--- config.mk ---
export PLATFORM = ihp-sg13g2
export DESIGN_NAME = multi_edge_detector_flat
export DESIGN_NICKNAME = d
export VERILOG_FILES = /design/src/rtl/multi_edge_detector_if.sv /design/src/rtl/multi_edge_detector.sv /design/src/flat_wrapper.sv
export SDC_FILE = /design/constraint.sdc
export NUM_CORES = 1
export LEC_CHECK = 0
export BUFFER_PORTS_ARGS = -buffer_cell sg13g2_buf_2
export CORE_MARGIN = 24
export CORE_UTILIZATION = 48
export CTS_CLUSTER_SIZE = 7
export DETAILED_ROUTE_END_ITERATION = 12
export PLACE_DENSITY = 0.78
export RECOVER_POWER = 50
export SYNTH_ARGS = -nofsm -noshare
export SYNTH_HDL_FRONTEND = slang
export SYNTH_SLANG_ARGS = --single-unit
export TNS_END_PERCENT = 30
--- constraint.sdc ---
create_clock -name clk -period 0.8 [get_ports clk]
set_clock_uncertainty 0.05 [all_clocks]
set_input_delay 0.08 -clock clk [delete_from_list [all_inputs] [get_ports clk]]
set_output_delay 0.08 -clock clk [all_outputs]
set_load 0.005 [all_outputs]
--- src/rtl/multi_edge_detector_if.sv ---
// Signal bundle between raw fault/shutdown pins and the multi-channel edge detector.
// The master side drives pins, modes and clears; the slave side is the detector.
interface multi_edge_detector_if #(
  parameter int CH = 4
) ();
  logic [CH-1:0]   sig_in;
  logic [2*CH-1:0] mode;
  logic [CH-1:0]   clr;
  logic [CH-1:0]   level;
  logic [CH-1:0]   rise_pulse;
  logic [CH-1:0]   fall_pulse;
  logic [CH-1:0]   edge_pulse;
  logic [CH-1:0]   pending;
  logic            any_pending;

  modport master (
    output sig_in, mode, clr,
    input  level, rise_pulse, fall_pulse, edge_pulse, pending, any_pending
  );

  modport slave (
    input  sig_in, mode, clr,
    output level, rise_pulse, fall_pulse, edge_pulse, pending, any_pending
  );
endinterface

--- src/rtl/multi_edge_detector.sv ---
// Per-channel synchroniser, debounce filter and mode-qualified edge detection with
// sticky pending flags; an input already high at reset exit is absorbed silently.
module multi_edge_detector #(
  parameter int CH          = 4,
  parameter int SYNC_STAGES = 2,
  parameter int DB_CYCLES   = 4
) (
  input logic                clk,
  input logic                rst,
  multi_edge_detector_if.slave bus
);
  localparam int CNT_W = $clog2(DB_CYCLES + 1);
  localparam int ARM_W = $clog2(SYNC_STAGES + 1);

  function automatic logic [CH-1:0] qualify(input logic [CH-1:0]   rise,
                                            input logic [CH-1:0]   fall,
                                            input logic [2*CH-1:0] mode);
    logic [CH-1:0] q;
    for (int i = 0; i < CH; i++)
      q[i] = (rise[i] & mode[2*i]) | (fall[i] & mode[2*i+1]);
    return q;
  endfunction

  logic [CH-1:0]    sync_p0 [SYNC_STAGES];
  logic [CH-1:0]    sync_out;
  logic [ARM_W-1:0] arm_cnt;
  logic             armed;
  logic [CNT_W-1:0] cnt_p1 [CH];
  logic [CNT_W-1:0] cnt_nxt [CH];
  logic [CH-1:0]    level_p1, level_nxt;
  logic [CH-1:0]    rise_p1, rise_nxt;
  logic [CH-1:0]    fall_p1, fall_nxt;
  logic [CH-1:0]    edge_p1;
  logic [CH-1:0]    pending_p2;

  // Stage p0: synchroniser chain
  always_ff @(posedge clk) begin
    if (rst) begin
      for (int s = 0; s < SYNC_STAGES; s++) sync_p0[s] <= '0;
    end else begin
      sync_p0[0] <= bus.sig_in;
      for (int s = 1; s < SYNC_STAGES; s++) sync_p0[s] <= sync_p0[s-1];
    end
  end

  assign sync_out = sync_p0[SYNC_STAGES-1];

  // Arming waits one edge past the synchroniser depth so level captures the
  // settled pin value before the debounce filter starts looking for changes.
  always_ff @(posedge clk) begin
    if (rst) begin
      arm_cnt <= '0;
      armed   <= 1'b0;
    end else if (!armed) begin
      if (arm_cnt == ARM_W'(SYNC_STAGES)) armed <= 1'b1;
      else                                arm_cnt <= arm_cnt + ARM_W'(1);
    end
  end

  always_comb begin
    level_nxt = level_p1;
    rise_nxt  = '0;
    fall_nxt  = '0;
    for (int i = 0; i < CH; i++) begin
      cnt_nxt[i] = cnt_p1[i];
      if (!armed) begin
        level_nxt[i] = sync_out[i];
        cnt_nxt[i]   = '0;
      end else if (sync_out[i] == level_p1[i]) begin
        cnt_nxt[i] = '0;
      end else if (cnt_p1[i] == CNT_W'(DB_CYCLES - 1)) begin
        level_nxt[i] = sync_out[i];
        cnt_nxt[i]   = '0;
        rise_nxt[i]  = sync_out[i];
        fall_nxt[i]  = ~sync_out[i];
      end else begin
        cnt_nxt[i] = cnt_p1[i] + CNT_W'(1);
      end
    end
  end

  // Stage p1: debounced level, counters and registered pulses
  always_ff @(posedge clk) begin
    if (rst) begin
      for (int i = 0; i < CH; i++) cnt_p1[i] <= '0;
      level_p1 <= '0;
      rise_p1  <= '0;
      fall_p1  <= '0;
      edge_p1  <= '0;
    end else begin
      for (int i = 0; i < CH; i++) cnt_p1[i] <= cnt_nxt[i];
      level_p1 <= level_nxt;
      rise_p1  <= rise_nxt;
      fall_p1  <= fall_nxt;
      edge_p1  <= qualify(rise_nxt, fall_nxt, bus.mode);
    end
  end

  // Stage p2: sticky pending, a concurrent edge pulse beats clear
  always_ff @(posedge clk) begin
    if (rst) pending_p2 <= '0;
    else     pending_p2 <= edge_p1 | (pending_p2 & ~bus.clr);
  end

  assign bus.level       = level_p1;
  assign bus.rise_pulse  = rise_p1;
  assign bus.fall_pulse  = fall_p1;
  assign bus.edge_pulse  = edge_p1;
  assign bus.pending     = pending_p2;
  assign bus.any_pending = |pending_p2;
endmodule

--- src/flat_wrapper.sv ---
// flat-port wrapper written by rule: the top's interface ports become plain ports
module multi_edge_detector_flat 
#(
  parameter int CH          = 4,
  parameter int SYNC_STAGES = 2,
  parameter int DB_CYCLES   = 4
)
  (clk, rst, bus_sig_in, bus_mode, bus_clr, bus_level, bus_rise_pulse, bus_fall_pulse, bus_edge_pulse, bus_pending, bus_any_pending);
  multi_edge_detector_if #(.CH(CH)) bus_i ();
  input logic clk;
  input logic rst;
  input wire logic [$bits(bus_i.sig_in)-1:0] bus_sig_in;
  input wire logic [$bits(bus_i.mode)-1:0] bus_mode;
  input wire logic [$bits(bus_i.clr)-1:0] bus_clr;
  output wire logic [$bits(bus_i.level)-1:0] bus_level;
  output wire logic [$bits(bus_i.rise_pulse)-1:0] bus_rise_pulse;
  output wire logic [$bits(bus_i.fall_pulse)-1:0] bus_fall_pulse;
  output wire logic [$bits(bus_i.edge_pulse)-1:0] bus_edge_pulse;
  output wire logic [$bits(bus_i.pending)-1:0] bus_pending;
  output wire logic [$bits(bus_i.any_pending)-1:0] bus_any_pending;
  assign bus_i.sig_in = bus_sig_in;
  assign bus_i.mode = bus_mode;
  assign bus_i.clr = bus_clr;
  assign bus_level = bus_i.level;
  assign bus_rise_pulse = bus_i.rise_pulse;
  assign bus_fall_pulse = bus_i.fall_pulse;
  assign bus_edge_pulse = bus_i.edge_pulse;
  assign bus_pending = bus_i.pending;
  assign bus_any_pending = bus_i.any_pending;
  multi_edge_detector #(.CH(CH), .SYNC_STAGES(SYNC_STAGES), .DB_CYCLES(DB_CYCLES)) u_core (.clk(clk), .rst(rst), .bus(bus_i));
endmodule
==> metrics.cfg <==
[status]
status=finished with violations
violations=negative setup slack

[logic_synthesis]
ys_top_cells_by_area=dfrbpq_1 67%, nor2b_1 6.7%, nor2_1 5.3%, a21oi_1 2.9%, xnor2_1 2.3%
ys_ff_latch=43
synth_common_cells=43 x dfrbpq_1, 23 x nor2_1, 23 x nor2b_1
yosysTopAreaCell=dfrbpq_1
seq_area_frac_synth_pct=67.4
syn_inst=156
yosysMostFrequentCell=dfrbpq_1
synth_area_um2=3130
yosysWarnings=1
avgSynthCellArea_um2=20.0
synth_top_area_share_pct=67.4
ys_types=21
ys.flop_type=dfrbpq_1

[place]
gp_congestion=0.518
placed_cells=242
dp_hpwl_mm=4.09
port_buffers=38

[timing]
finalHoldViolCount=0
worstMarginPinSlew_ns=0.183
finalWorstPathRequiredPeriod_ns=0.812
setup_viol=1
rsz0062_at_grt=true
fin_crit_sh_pct=102
relSlewSlack_pct=92.7
fmax_mhz=1230
drv_fanout=0
fin_ws_ns=-0.0122
slew_violations=0
whs_ns=0.0168

[route]
drt_wl_total_mm=5.35
drtIter0Drc=54
drtAntennaViolNets=0
routedWlPerCell_um=19.7
via_per_inst=4.61
drc_errors=0
route.vias.total=1253
first_pass_iters=4

[floorplanning]
ioPinCount=39
die-height_um=129
rows=20
core-area_um2=6100
initial_core_util_pct=51.3
die-width_um=129
die-area_um2=16600
tap_cells=0

[global_routing]
grtUsageTotal_pct=4.73
grt_max_degree=9
grt_pass1_vias=1344
grt-ovfl-total=0
antenna_found_initial=0
grt_pass1_wl_mm=8.29

[layout]
final.fill_count=306
nets=287
drive_gt1_share_pct=21.7
area_delta_synth_final_pct=34.0
antenna_cells=0
fin_cells=272

[cts]
htreeDepth=3
cts_tree=built
cts_buffers=9
clockBufferDepth=2
cts.sinks=43
clkTransAtPathRegs_ns=0.04
cts-root-buf=buf_4
worstSkewPairLatency_ns=0.22

[critical_path]
required_ns=0.67
end_kind=output port
path_cells=or4_1 -> buf_2
r2r_cells=3
critical_path_class=reg -> out
critPathLaunchType=flip-flop
regToRegStartpoint=u_core.sync_p0[0][4]$_SDFF_PP0_
worst_path_max_delay_cell=or4_1
worstPathArrival_ns=0.68
crit_fanout=2
slowest_delay_ns=0.20
startpoint=u_core.bus.pending[0]$_SDFF_PP0_

[job]
drv_cap=0

[min_path]
min_delay_path_depth=3
hold_path_class=in -> reg
hold_start=bus_mode[5]

[pwr]
p_leak_nw=137
ir_worst_vdd_mv=5.86
total_power_mw=4.31
cellPowerDensity_nw_per_um2=1030

-- stage by stage --
step / worst slack, ns / area (µm²) / setup TNS, ns / utilization [%]
2_1_floorplan: 0.0906 / 3430 / 0 / -
3_3_place_gp: 0.0162 / 3820 / 0 / 62.6
3_5_place_dp: 0.0113 / 3820 / 0 / 62.6
4_1_cts: -0.0232 / 4130 / -0.0263 / 67.8
5_1_grt: -0.0637 / 4190 / -0.327 / 68.7
6_report: -0.0122 / 4190 / -0.0122 / 68.7
-- critical path: cells and delay by family, from the launching register on --
family                 cells  cell delay [ns]
buffers and inverters      1             0.08
and+or+nand+nor            1             0.20
DFF                        1             0.19
-- final timing paths --
| check | endpoint | slack (ns) |
|---|---|---|
| worst min register to register | u_core.sync_p0[0][6]$_SDFF_PP0_ | 0.21 |
| worst min-delay path | u_core.bus.edge_pulse[2]$_SDFF_PP0_ | 0.02 |
| worst max-delay path | bus_any_pending | -0.01 |
| worst max register to register | u_core.cnt_p1[0][2]$_SDFF_PP0_ | 0.01 |
-- sequential cells by signal, summed over array words and instances, names as in the netlist --
signal / count
u_core.cnt_p1: 12
u_core.sync_p0: 8
u_core.bus.edge_pulse: 4
u_core.bus.fall_pulse: 4
u_core.bus.level: 4
u_core.bus.pending: 4
u_core.bus.rise_pulse: 4
u_core.arm_cnt: 2
u_core.armed: 1
-- cell type report --
class | count | area, µm² | share of cell area [%]
tie cells | 43 | 312 | 7.45
clock buffers | 9 | 131 | 3.12
repair buffers | 63 | 584 | 14.0
clock inverters | 5 | 27.2 | 0.650
flip-flops and latches | 43 | 2120 | 50.7
multi-input cells | 99 | 954 | 22.8
inverters | 10 | 54.4 | 1.30
-- layer usage --
layer   routed length [µm]  share of wire [%]  global-route usage [%]  vias to the layer above
Metal5                   0                  0                       0                        -
Metal3                2400                 45                    7.35                        7
Metal2                2920                 54                    12.1                      522
Metal1                   -                  -                       -                      724
Metal4                  37               0.69                       0                        0
-- cell families (layout without fill, tap and decap cells) --
group,after synthesis,after routing,share of synthesized area (%)
other,1,43,0.232
xor gates and xnor gates,5,5,2.32
buffers and inverters,13,87,2.61
and+or+nand+nor,72,72,20.4
DFF,43,43,67.4
AOI/OAI and AO/OA,22,22,7.08
-- report_power, final --
group / total, mW / switching, mW / internal [mW]
Clock: 0.906 / 0.474 / 0.432
Sequential: 3.08 / 0.0505 / 3.03
Combinational: 0.324 / 0.163 / 0.162
Total: 4.31 / 0.687 / 3.63
-- placed cells by master (no fill, tap or decap), types with 5 or more instances in the layout --
cell type	Yosys	routed
a21oi_1	10	9
nor2b_1	23	20
tiehi	1	43
dfrbpq_1	43	33
buf_2	3	30
xnor2_1	5	5
dlygate4sd3_1	0	8
inv_1	10	15
buf_4	0	9
nor2_1	23	21
buf_1	0	25
dfrbpq_2	0	10
nand2_1	8	8
-- timing repair --
item / 4_1_cts / 5_1_grt
resized for setup: 3 / 15
hold endpoints to repair: 7 / 0
cloned: 0 / 0
endpoints found under the setup margin: 2 / 29
pin swaps: 2 / 11
hold buffers: 8 / 0
setup buffers: 3 / 5
Power figures use the tool's default switching activity.
